--- src/rtl/snn_image_loader_if.sv ---
// Handshake/bus bundle between the image source, the classifier core and snn_image_loader.
// The loader itself connects through the slave modport.
interface snn_image_loader_if;
  logic [7:0] rx_data;
  logic       rx_valid;
  logic       rx_ready;
  logic       start;
  logic [9:0] addr_input_unit;
  logic       q_input;
  logic       done;
  logic [3:0] digit;
  logic [3:0] result;
  logic       result_valid;
  logic       result_ack;

  modport master (
    output rx_data, rx_valid, addr_input_unit, done, digit, result_ack,
    input  rx_ready, start, q_input, result, result_valid
  );

  modport slave (
    input  rx_data, rx_valid, addr_input_unit, done, digit, result_ack,
    output rx_ready, start, q_input, result, result_valid
  );
endinterface

--- src/rtl/snn_image_loader.sv ---
// Buffers one 784-pixel binary image (98 bytes), launches the classifier core and holds its result.
// Defining SNN_LOADER_TIMEOUT_EN adds a 16-bit RUN watchdog that reports 4'hF on expiry.
module snn_image_loader (
  input  logic              clk,
  input  logic              rst_n,
  snn_image_loader_if.slave bus
);
  localparam int         NUM_BYTES = 98;
  localparam logic [9:0] NUM_PIX   = 10'd784;
  localparam logic [6:0] LAST_BYTE = 7'd97;

  typedef enum logic [1:0] {LOAD, KICK, RUN, REPORT} state_t;

  state_t     state, state_nxt;
  logic [6:0] byte_cnt;
  logic [7:0] image [NUM_BYTES];
  logic       accept;
  logic       load_result;
  logic [3:0] result_nxt;
  logic       addr_ok;
  logic [6:0] rd_idx;
  logic [7:0] rd_byte;
  logic       pixel;
`ifdef SNN_LOADER_TIMEOUT_EN
  logic [15:0] wdog;
`endif

  // rx_ready is gated by rst_n so it reads 0 while reset is held
  always_comb begin
    state_nxt        = state;
    bus.rx_ready     = 1'b0;
    bus.start        = 1'b0;
    bus.result_valid = 1'b0;
    accept           = 1'b0;
    load_result      = 1'b0;
    result_nxt       = 4'h0;
    case (state)
      LOAD: begin
        bus.rx_ready = rst_n;
        accept       = rst_n && bus.rx_valid;
        if (accept && byte_cnt == LAST_BYTE) state_nxt = KICK;
      end
      KICK: begin
        bus.start = 1'b1;
        state_nxt = RUN;
      end
      RUN: begin
        if (bus.done) begin
          load_result = 1'b1;
          result_nxt  = bus.digit;
          state_nxt   = REPORT;
        end
`ifdef SNN_LOADER_TIMEOUT_EN
        else if (wdog == 16'hFFFF) begin
          load_result = 1'b1;
          result_nxt  = 4'hF;
          state_nxt   = REPORT;
        end
`endif
      end
      REPORT: begin
        bus.result_valid = 1'b1;
        if (bus.result_ack) state_nxt = LOAD;
      end
      default: state_nxt = LOAD;
    endcase
  end

  always_ff @(posedge clk or negedge rst_n) begin
    if (!rst_n) begin
      state      <= LOAD;
      byte_cnt   <= '0;
      bus.result <= 4'h0;
    end else begin
      state <= state_nxt;
      if (accept) byte_cnt <= (byte_cnt == LAST_BYTE) ? 7'd0 : byte_cnt + 7'd1;
      if (load_result) bus.result <= result_nxt;
    end
  end

`ifdef SNN_LOADER_TIMEOUT_EN
  always_ff @(posedge clk or negedge rst_n) begin
    if (!rst_n)              wdog <= '0;
    else if (state == KICK)  wdog <= '0;
    else if (state == RUN)   wdog <= wdog + 16'd1;
  end
`endif

  // Image storage is not reset; only accepted LOAD bytes write it
  always_ff @(posedge clk) begin
    if (accept) image[byte_cnt] <= bus.rx_data;
  end

  assign addr_ok = bus.addr_input_unit < NUM_PIX;
  assign rd_idx  = addr_ok ? bus.addr_input_unit[9:3] : 7'd0;
  assign rd_byte = image[rd_idx];
  assign pixel   = addr_ok && rd_byte[bus.addr_input_unit[2:0]];

  always_ff @(posedge clk or negedge rst_n) begin
    if (!rst_n) bus.q_input <= 1'b0;
    else        bus.q_input <= pixel;
  end
endmodule

--- src/flat_wrapper.sv ---
// flat-port wrapper written by rule: the top's interface ports become plain ports
module snn_image_loader_flat 
  (clk, rst_n, bus_rx_data, bus_rx_valid, bus_addr_input_unit, bus_done, bus_digit, bus_result_ack, bus_rx_ready, bus_start, bus_q_input, bus_result, bus_result_valid);
  snn_image_loader_if bus_i ();
  input  logic clk;
  input  logic rst_n;
  input wire logic [$bits(bus_i.rx_data)-1:0] bus_rx_data;
  input wire logic [$bits(bus_i.rx_valid)-1:0] bus_rx_valid;
  input wire logic [$bits(bus_i.addr_input_unit)-1:0] bus_addr_input_unit;
  input wire logic [$bits(bus_i.done)-1:0] bus_done;
  input wire logic [$bits(bus_i.digit)-1:0] bus_digit;
  input wire logic [$bits(bus_i.result_ack)-1:0] bus_result_ack;
  output wire logic [$bits(bus_i.rx_ready)-1:0] bus_rx_ready;
  output wire logic [$bits(bus_i.start)-1:0] bus_start;
  output wire logic [$bits(bus_i.q_input)-1:0] bus_q_input;
  output wire logic [$bits(bus_i.result)-1:0] bus_result;
  output wire logic [$bits(bus_i.result_valid)-1:0] bus_result_valid;
  assign bus_i.rx_data = bus_rx_data;
  assign bus_i.rx_valid = bus_rx_valid;
  assign bus_i.addr_input_unit = bus_addr_input_unit;
  assign bus_i.done = bus_done;
  assign bus_i.digit = bus_digit;
  assign bus_i.result_ack = bus_result_ack;
  assign bus_rx_ready = bus_i.rx_ready;
  assign bus_start = bus_i.start;
  assign bus_q_input = bus_i.q_input;
  assign bus_result = bus_i.result;
  assign bus_result_valid = bus_i.result_valid;
  snn_image_loader u_core (.clk(clk), .rst_n(rst_n), .bus(bus_i));
endmodule
--- config.mk ---
export PLATFORM = asap7
export DESIGN_NAME = snn_image_loader_flat
export DESIGN_NICKNAME = d
export VERILOG_FILES = /design/src/rtl/snn_image_loader_if.sv /design/src/rtl/snn_image_loader.sv /design/src/flat_wrapper.sv
export SDC_FILE = /design/constraint.sdc
export NUM_CORES = 1
export LEC_CHECK = 0
export ABC_AREA = 1
export ABC_CLOCK_PERIOD_IN_PS = 523
export BUFFER_PORTS_ARGS = -buffer_cell BUFx3_ASAP7_75t_R
export CORE_UTILIZATION = 45
export CORNER = TC
export DETAILED_ROUTE_END_ITERATION = 10
export PLACE_DENSITY = 0.59
export SLEW_MARGIN = 20
export SYNTH_ARGS = -nofsm -noshare
export SYNTH_HDL_FRONTEND = slang
export SYNTH_SLANG_ARGS = --single-unit
export TNS_END_PERCENT = 10
--- constraint.sdc ---
# times in ps, capacitances in fF
create_clock -name clk -period 523 [get_ports clk]
set_input_delay 0 -clock clk [delete_from_list [all_inputs] [get_ports clk]]
set_output_delay 0 -clock clk [all_outputs]
set_load 2 [all_outputs]
==> summary.txt, run 1 <==
Die
  – I/O pins: 35
  – Die Y: 38.1 um
  – Row count: around 130
  – Core outline area: between 0.001 and 0.0015 mm2
  – Die width: 38.1 um
  – Die area: 0.00145 mm2
  – Initial Util: 45.2%

Pwr
  – Psw: 0.00158 W
  – Clock share of power: 26.2%
  – P per Cell Area: ~9000 mW/mm2
  – Gate power share: about 25%
  – Net Sw Frac: 28.9%
  – Leakage: roughly 550 nW
  – Int Power: 0.00388 W
  – Sequential Power Share: slightly below 50%
  – Maximum VDD drop: 4.24 mV

Global route
  – Gr ovfl total: 0
  – First-pass GRT wire length: ~21 mm
  – Largest net degree at the start of global routing: 97
  – Total GRT Usage: 12.1%
  – Vias in the first global route: about 34k

Detailed routing
  – Final ANT Viol Nets: 0
  – Drc violations: 0
  – Post-Route WL: 14.8 mm
  – Number of detailed-route iterations in the first pass: 4
  – Routed WL per cell: just under 3 um
  – Via count: 40.3k
  – DRT iter0 DRCs: approximately 830
  – Via/cell ratio: 8.00

Clock tree
  – Clk Latency, worst-skew pair: 105 ps
  – CTS tree: built
  – Clock slew at reported path FFs: 18 ps
  – CTS Buf Count: 46
  – PostCTS Resize Cnt: 0
  – CTS H-tree lvls: 2
  – Longest Clk Path Bufs: 3
  – Num Clock Sinks: 798
  – Setup Fix Bufs, Post-CTS: 0
  – Clk Tree Root Cell: BUFx8

STA
  – Min Clock Period, post-route: 492 ps
  – Hold Violations, Final: 0
  – Final Max Tran Viols: 0
  – Worst-margin pin slew: 239 ps
  – Slew HR: 25.4%
  – # setup viols final: 0
  – TNS Setup: 0 ps
  – Max frequency: 2.03 GHz
  – Fin Hold WS: about 5.9 ps
  – Final Cycle Share: 94.0%
  – Unrepaired setup endpoints after global routing: no
  – Worst Skew: roughly 12 ps

Placed design
  – RD Place Congestion: 0.577
  – HPWL after DPL: 8.88 mm
  – Inst Count DP: 4,860
  – Port Buffer Count: 34

Setup path
  – Arr. time, crit path: 576 ps
  – Family with the most delay on the worst path: buffers and inverters
  – Crit start category: input pin
  – CP required: 607 ps
  – Critical path capture point type: flip-flop
  – Reg2reg end: u_core.image[65][1]
  – Crit path kind: input pin to flip-flop
  – Slowest stage delay, CP: 51 ps
  – Crit path max fanout: 46
  – Worst path slowest cell: BUFx6f
  – Crit path buf inv count: 10
  – Crit path from: bus_addr_input_unit[8]
  – Reg2reg start: u_core.state[0]
  – Cell breakdown of the critical path: BUFx3 -> NAND2x2 -> INVx1 -> OAI21x1 -> NAND2x1 -> BUFx6f -> BUFx6f -> AOI21x1 -> NAND2x1 -> AOI21x1 -> OAI21x1 -> AOI21x1 -> OAI21x1 -> AOI21x1 -> AOI21x1 -> BUFx2 -> NAND2x1 -> BUFx2 -> NAND2x1 -> BUFx2 -> AOI21x1 -> BUFx2 -> BUFx2 -> BUFx2
  – Worst R2R Path Depth: 7
  – Flop-to-flop setup slack: 106 ps

Final layout
  – N_diodes: 0
  – Register Area: between 200 and 250 um2
  – Share of cells above drive strength 1: 17.0%
  – Final net count: around 4.7k
  – Area Growth Syn to Fin: 4.57%
  – Filler Cells Inserted: roughly 6.7k
  – Post-Layout Cell Count: 5,040
  – Multi-input gate area: about 300 um2

Min path
  – Worst min path class: input pin to flip-flop
  – Worst Hold Launch: bus_rx_data[4]
  – Hold Path Depth: 5
  – WHS Endpoint: u_core.image[39][4]

Synth
  – Synth area leader: DFFHQNx1
  – Mapped Area: 585 um2
  – Yosys warns: 1
  – Post-Syn Instances: ~4.7k
  – Synth area leaders: DFFHQNx1, AO21x1, NOR2x1, AOI21x1, NAND2x1
  – Post-synthesis sequential area ratio: around two fifths
  – Syn Area/Cell: 0.124 um2
  – Cell variety after synth: 27
  – #FFs+latches synth: 798
  – Post-synth top area share: 39.1%

Outcome
  – Run status: complete, no violations

Flow run
  – Max-cap violations: 0
[power groups by stage]
| stage | Sequential [W] | Combinational [W] | Clock [W] |
|---|---|---|---|
| final | 0.00267 | 0.00136 | 0.00143 |
| after global routing | 0.00268 | 0.00143 | 0.00149 |
| after CTS | 0.00267 | 0.00135 | 0.00144 |
| after detailed placement | 0.00273 | 0.00132 | 0 |
| after global placement | 0.00273 | 0.00132 | 0 |
| after floorplan | 0.00272 | 0.00118 | 0 |
[placed cells by master (no fill, tap or decap), drive strengths merged]
master,Yosys,final
DFFASRHQN,14,14
AOI211,14,14
NOR2,743,743
AND3,19,19
BUF,391,348
OR3,11,11
XOR2,3,3
OA211,145,145
AND2,44,44
OA21,239,239
AOI21,369,369
DFFHQN,784,784
NAND2,460,460
CKINVDC,0,1
AO21,811,811
INV,411,415
OAI21,241,241
TIEHI,1,14
OAI22,6,6
OR4,1,1
NOR3,25,25
[layer usage]
layer  wire length (um)  part of all wire [%]  GRT usage, %
M7                    0                     0             0
M2                 6330                    43          31.6
M4                 1210                   8.2          1.89
M3                 7060                    48          24.0
M6                    0                     0             0
M5                  194                   1.3          1.30
[final cells by class]
cell class,instances,area share (%)
multi-input combinational,3131,49.6
sequential,798,38.2
timing repair buffer,268,4.24
clock buffer,80,3.17
inverter,411,2.99
tap,333,1.59
clock inverter,5,0.114
tie,14,0.100
[state kept, by name (all words and copies together) (netlist names)]
register            flops
u_core.image          784
u_core.byte_cnt         7
u_core.bus.result       4
u_core.state            2
u_core.bus.q_input      1
[cell usage after synthesis]
library cell and instances:
XOR2x2 3, AND3x1 19, DFFASRHQNx1 14, OAI21x1 241, OAI22x1 6, BUFx3 42
AO21x1 811, AOI21x1 369, AND2x2 44, OA211x2 145, DFFHQNx1 784, AOI211x1 14
NAND2x2 2, OR3x1 11, OA21x2 239, INVx2 2, TIEHIx1 1, BUFx6f 2
BUFx4 6, INVx1 409, BUFx5 6, BUFx4f 4, BUFx2 331, NOR3x1 25
NOR2x1 743, NAND2x1 458, OR4x1 1
[per-stage QoR]
step	area [um2]	setup WS (ps)	power, W	utilization [%]
6_report	612	31.2	0.00546	47.3
5_1_grt	612	31.6	0.00560	47.3
4_1_cts	610	62.4	0.00547	47.1
3_5_place_dp	583	42.5	0.00406	45.1
3_3_place_gp	583	45.0	0.00405	45.1
2_1_floorplan	586	142	0.00389	-
[repair_timing]
| action | CTS | global route |
|---|---|---|
| hold buffers | 89 | 1 |
| endpoints found under the hold margin | 243 | 2 |
| endpoints found under the setup margin | 0 | 0 |
[worst max path at each step]
stage / end / cells past startpoint
3_5_place_dp: u_core.bus.q_input / 18
3_3_place_gp: u_core.bus.q_input / 18
2_1_floorplan: u_core.image[37][7] / 9
4_1_cts: u_core.bus.q_input / 24
5_1_grt: u_core.bus.q_input / 24
6_report: u_core.bus.q_input / 24
[cells by family after synthesis]
group | count (synthesis) | synth area share, %
flip-flops | 798 | 40.0
buffers and inverters | 802 | 8.18
AO/OA/AOI/OAI | 1825 | 31.9
AND/OR/NAND/NOR | 1303 | 19.8
other | 1 | 0.00748
XOR/XNOR | 3 | 0.0822
[worst reg2reg max path, stage by stage (launching register included)]
cell         delay (ps)
DFFASRHQNx1          75
AND3x1               48
AND3x1               55
AND2x2               71
BUFx3                41
NAND2x1              52
NAND2x1              31
OA21x2               25
(Power assumes the default switching activity.)
==> run 2: changes to the inputs <==
RECOVER_POWER = 50   (was default)
==> summary.txt, run 2 (same netlist as run 1, synthesis figures left out) <==
Clock tree
  – Longest Clk Path Bufs: 3 (unchanged)
  – Clock slew at reported path FFs: 18 ps (about the same)
  – CTS H-tree lvls: 2 (unchanged)
  – Num Clock Sinks: 798 (unchanged)
  – CTS Buf Count: 46 (unchanged)
  – PostCTS Resize Cnt: 0 (unchanged)
  – CTS tree: built
  – Clk Tree Root Cell: BUFx8
  – Clk Latency, worst-skew pair: 106 ps (about the same)

Detailed routing
  – Max layer used: M5
  – M3 wire length: 7.08 mm (+0.21%)
  – Final ANT Viol Nets: 0 (unchanged)
  – Routed WL per cell: 2.94 um (about the same)
  – Post-Route WL: 14.8 mm (about the same)
  – DRT iter0 DRCs: 805 (-2.5%)
  – Via/cell ratio: 8.01 (about the same)
  – Number of detailed-route iterations in the first pass: 4 (unchanged)
  – Wire length on M4: 1.19 mm (-1.6%)
  – Via count: 40.4k (+0.072%)
  – M2 WL: 6.34 mm (+0.19%)
  – Drc violations: 0 (unchanged)

Placed design
  – Inst Count DP: 4,860 (unchanged)
  – Port Buffer Count: 34 (unchanged)
  – RD Place Congestion: 0.577 (unchanged)
  – HPWL after DPL: 8.88 mm (unchanged)

Min path
  – Worst min path class: input pin to flip-flop

Flow run
  – Max-cap violations: 0 (unchanged)

Pwr
  – P per Cell Area: 8940 mW/mm2 (about the same)
  – Leakage: 542 nW (-0.72%)
  – Maximum VDD drop: 4.23 mV (-0.22%)

Die
  – Die area: 0.00145 mm2 (unchanged)
  – Die width: 38.1 um (unchanged)
  – Initial Util: 45.2% (unchanged)
  – I/O pins: 35 (unchanged)
  – Die Y: 38.1 um (unchanged)
  – Core outline area: 0.00129 mm2 (unchanged)
  – Row count: 133 (unchanged)

STA
  – Worst-margin pin slew: 228 ps (-10.6 ps)
  – Fin Hold WS: 6.25 ps (+0.382 ps)
  – TNS Setup: 0 ps (unchanged)
  – Slew HR: 28.7% (+3.3 points)
  – Hold Violations, Final: 0 (unchanged)
  – Final Cycle Share: 94.3% (+0.29 points)
  – Final Max Tran Viols: 0 (unchanged)
  – # setup viols final: 0 (unchanged)
  – Unrepaired setup endpoints after global routing: no
  – Worst Skew: 12.6 ps (+0.930 ps)
  – Min Clock Period, post-route: 493 ps (+1.53 ps)
  – Max frequency: 2.03 GHz (-0.31%)

Final layout
  – Commonest non-fill, non-tap cell in the layout: AO21x1
  – Most frequent cells in the layout: AO21x1, DFFHQNx1, NOR2x1
  – Largest Register: u_core.image
  – Share of cells above drive strength 1: 17.0% (unchanged)
  – Largest register FFs: 784 (unchanged)
  – N_diodes: 0 (unchanged)
  – Multi-input gate area: 303 um2 (unchanged)
  – Final net count: 4,697 (unchanged)
  – Filler Cells Inserted: 6,725 (+0.46%)
  – Register Area: 234 um2 (unchanged)
  – Area Growth Syn to Fin: 4.41%
  – Post-Layout Cell Count: 5,040 (unchanged)
  – Largest regs: u_core.image: 784 flops, u_core.byte_cnt: 7 flops, u_core.bus.result: 4 flops

Setup path
  – Arr. time, crit path: 577 ps (about the same)
  – CP required: 607 ps (about the same)
  – Critical path capture point type: flip-flop
  – Crit path kind: input pin to flip-flop
  – Crit start category: input pin
  – Crit path max fanout: 46 (unchanged)

Global route
  – Vias in the first global route: 34.1k (unchanged)
  – First-pass GRT wire length: 21.5 mm (unchanged)
  – Gr ovfl total: 0 (unchanged)
  – Largest net degree at the start of global routing: 97 (unchanged)
  – Total GRT Usage: 12.1% (unchanged)

Outcome
  – Run status: complete, no violations
## run 2: changes by cell type in the layout (fill, tap and decap cells not counted)
cell | before | now
BUFx6f | 33 | 30
BUFx3 | 137 | 88
BUFx2 | 104 | 156
## run 2: path summary, 6_finish.rpt
check	start	end	slack, ps	cells past startpoint
worst max-delay path	bus_addr_input_unit[8]	u_core.bus.q_input	30	24
worst min-delay path	bus_rx_data[4]	u_core.image[39][4]	6	5
worst max register to register	u_core.state[0]	u_core.image[43][5]	98	8
worst min register to register	u_core.image[27][4]	u_core.image[27][4]	65	2
max in group asynchronous	rst_n	u_core.byte_cnt[4]	473	8
min in group asynchronous	rst_n	u_core.bus.result[2]	13	8
## run 2: timing repair
item	CTS	global route
hold endpoints to repair	243	2
setup buffers	0	0
hold buffers	89	1
endpoints found under the setup margin	0	0
## run 2: critical path, stage by stage
cell and delay [ps]:
BUFx3 18, NAND2x2 30, INVx1 36, OAI21x1 21, NAND2x1 41, BUFx6f 44, BUFx6f 52, AOI21x1 19
NAND2x1 12, AOI21x1 15, OAI21x1 18, AOI21x1 29, OAI21x1 16, AOI21x1 19, AOI21x1 11, BUFx2 20
NAND2x1 9, BUFx2 19, NAND2x1 9, BUFx2 20, AOI21x1 11, BUFx2 24, BUFx2 16, BUFx2 16
## run 2: where the power goes
group | internal (W) | switching (W)
sequential | 0.00247 | 0.000201
clock | 0.000770 | 0.000663
combinational | 0.000642 | 0.000716
total | 0.00388 | 0.00158
## run 2: metal layers
layer / vias up / GRT usage, %
M3: 1861 / 24.0
M5: 0 / 1.30
M7: - / 0
M2: 23100 / 31.6
M1: 15300 / -
M6: 0 / 0
M4: 117 / 1.89
## run 2: layout make-up
type / count / share of cell area (%)
multi-input cells: 3131 / 49.6
flip-flops and latches: 798 / 38.3
repair buffers: 268 / 4.09
clock buffers: 80 / 3.17
inverters: 411 / 3.00
well taps: 333 / 1.59
clock inverters: 5 / 0.115
tie cells: 14 / 0.100
## run 2: per-stage QoR
step / util, % / worst slack, ps / total power, W / instance area (um2)
final: 47.2 / 29.6 / 0.00546 / 611
after global routing: 47.2 / 31.6 / 0.00560 / 611
after CTS: 47.1 / 62.4 / 0.00547 / 610
after detailed placement: 45.1 / 42.5 / 0.00406 / 583
after global placement: 45.1 / 45.0 / 0.00405 / 583
after floorplan: - / 142 / 0.00389 / 586
==> run 3: changes to the inputs <==
CORE_UTILIZATION = 25   (was 45)
PLACE_DENSITY = 0.38   (was 0.59)
==> summary.txt, run 3 (same netlist as run 1, synthesis figures left out) <==
Clock tree
  – CTS Buf Count: 50 (+8.7%)
  – Longest Clk Path Bufs: 3 (unchanged)
  – Clock slew at reported path FFs: 15 ps (-3 ps)
  – Clk Tree Root Cell: BUFx16f
  – Num Clock Sinks: 798 (unchanged)
  – Clk Latency, worst-skew pair: 98 ps (-8 ps)
  – CTS tree: built
  – CTS H-tree lvls: 2 (unchanged)

Detailed routing
  – Final ANT Viol Nets: 0 (unchanged)
  – DRT iter0 DRCs: 667 (-17%)
  – M2 WL: 8.61 mm (+36%)
  – M3 wire length: 8.47 mm (+20%)
  – Post-Route WL: 18.1 mm (+22%)
  – Wire length on M4: 794 um (-33%)
  – Routed WL per cell: 3.49 um (+19%)
  – Via count: 40.9k (+1.2%)
  – Drc violations: 0 (unchanged)
  – Number of detailed-route iterations in the first pass: 6 (+2)
  – Via/cell ratio: 7.87 (-1.7%)

Final layout
  – Share of cells above drive strength 1: 17.6% (+0.63 points)
  – Largest regs: u_core.image: 784 flops, u_core.byte_cnt: 7 flops, u_core.bus.result: 4 flops
  – Most frequent cells in the layout: AO21x1, DFFHQNx1, NOR2x1
  – Final net count: 4,729 (+0.68%)
  – Largest Register: u_core.image
  – Area Growth Syn to Fin: 6.78%
  – Largest register FFs: 784 (unchanged)
  – Post-Layout Cell Count: 5,189 (+3.0%)
  – Filler Cells Inserted: 10.4k (+55%)
  – Layout Utilization: 26.9% (-20 points)
  – N_diodes: 0 (unchanged)
  – Commonest non-fill, non-tap cell in the layout: AO21x1

Setup path
  – Flop-to-flop setup slack: 79 ps (-19 ps)
  – Critical path capture point type: flip-flop
  – Cell breakdown of the critical path: BUFx3 -> NAND2x2 -> NAND2x2 -> BUFx6f -> BUFx6f -> AOI21x1 -> OAI21x1 -> AOI21x1 -> OAI21x1 -> AOI21x1 -> OAI21x1 -> AOI21x1 -> AOI21x1 -> BUFx2 -> NAND2x1 -> BUFx2 -> NAND2x1 -> BUFx2 -> AOI21x1 -> BUFx2 -> BUFx2 -> BUFx2
  – Crit start category: input pin
  – Arr. time, crit path: 539 ps (-38 ps)
  – Crit path from: bus_addr_input_unit[8]
  – CP required: 596 ps (-11 ps)
  – Reg2reg end: u_core.image[37][2]
  – Worst R2R Path Depth: 7 (-1)
  – Crit path kind: input pin to flip-flop
  – Reg2reg start: u_core.state[0]
  – Crit path max fanout: 27 (-41%)
  – Slowest stage delay, CP: 61 ps (+9 ps)
  – Worst path slowest cell: BUFx6f

Min path
  – Worst Hold Launch: bus_rx_data[7]
  – WHS Endpoint: u_core.image[73][7]
  – Hold Path Depth: 4 (-1)
  – Worst min path class: input pin to flip-flop

Global route
  – Total GRT Usage: 8.32% (-3.8 points)
  – Vias in the first global route: 34.8k (+1.8%)
  – Gr ovfl total: 0 (unchanged)
  – First-pass GRT wire length: 25.0 mm (+17%)
  – Largest net degree at the start of global routing: 114 (+18%)

Die
  – Die width: 50.4 um (+32%)
  – Die Y: 50.4 um (+32%)
  – Die area: 0.00254 mm2 (+75%)
  – I/O pins: 35 (unchanged)
  – Core outline area: 0.00232 mm2 (+80%)
  – Initial Util: 25.2% (-20 points)
  – Row count: 178 (+34%)

STA
  – Worst Skew: 11.4 ps (-1.25 ps)
  – Hold Violations, Final: 0 (unchanged)
  – TNS Setup: 0 ps (unchanged)
  – Unrepaired setup endpoints after global routing: no
  – Slew HR: 29.4% (+0.68 points)
  – Worst-margin pin slew: 226 ps (-2.16 ps)
  – Min Clock Period, post-route: 467 ps (-26.6 ps)
  – Final Cycle Share: 89.2% (-5.1 points)
  – Final worst setup slack: 56.3 ps (+26.6 ps)
  – # setup viols final: 0 (unchanged)
  – Max frequency: 2.14 GHz (+5.7%)
  – Final Max Tran Viols: 0 (unchanged)

Placed design
  – Pre-CTS WS: 59.6 ps (+17.1 ps)
  – RD Place Congestion: 0.548 (-5.1%)
  – Port Buffer Count: 34 (unchanged)
  – HPWL after DPL: 11.0 mm (+24%)
  – Inst Count DP: 4,999 (+2.9%)

Outcome
  – Run status: complete, no violations

Pwr
  – Maximum VDD drop: 3.32 mV (-21%)
  – Leakage: 560 nW (+3.3%)
  – P per Cell Area: 9470 mW/mm2 (+5.9%)

Flow run
  – Max-cap violations: 0 (unchanged)
[run 3: how the worst max path moves through the flow]
stage	to	slack, ps	cells after the start
floorplan	u_core.image[37][7]	142	9
detailed placement	u_core.bus.q_input	60	18
global route	u_core.bus.q_input	40	20
global placement	u_core.bus.q_input	56	18
finish	u_core.bus.q_input	56	22
CTS	u_core.image[12][4]	84	10
[run 3: what timing repair did]
action                                 CTS  global route
endpoints found under the hold margin  246             0
gates resized for setup                  0             0
hold buffers                            92             0
setup buffers                            0             0
[run 3: worst max-delay path: cells and delay by family]
family / cells / cell delay (ps)
buffers and inverters: 9 / 232
AOI/OAI and AO/OA: 9 / 157
and+or+nand+nor: 4 / 82
[run 3: where the power goes]
| group | switching [W] | internal (W) |
|---|---|---|
| Sequential | 0.000201 | 0.00247 |
| Combinational | 0.000736 | 0.000643 |
| Clock | 0.000728 | 0.00113 |
[run 3: routing by layer]
layer  up-vias  track usage, %  part of all wire (%)
M7           -               0                     0
M6           0               0                     0
M5           0           0.836                   1.2
M4         115            1.18                   4.4
M3        1310            16.5                    47
M2       24000            21.8                    48
M1       15400               -                     -
[run 3: through the flow]
step	hold WS, ps	cell area, um2	power [W]
floorplan	-21.2	586	0.00389
global placement	5.01	589	0.00410
detailed placement	5.25	589	0.00409
CTS	0.469	624	0.00595
global route	9.66	625	0.00609
finish	16.0	625	0.00591
[run 3: layout make-up]
type	count	area (um2)	share of cell area, %
Multi-Input combinational cell	3131	303	48.5
Timing Repair Buffer	296	27.6	4.41
Tie cell	14	0.612	0.0980
Sequential cell	798	234	37.4
Clock buffer	81	26.6	4.26
Tap cell	446	13.0	2.08
Clock inverter	12	1.49	0.238
Inverter	411	18.3	2.93
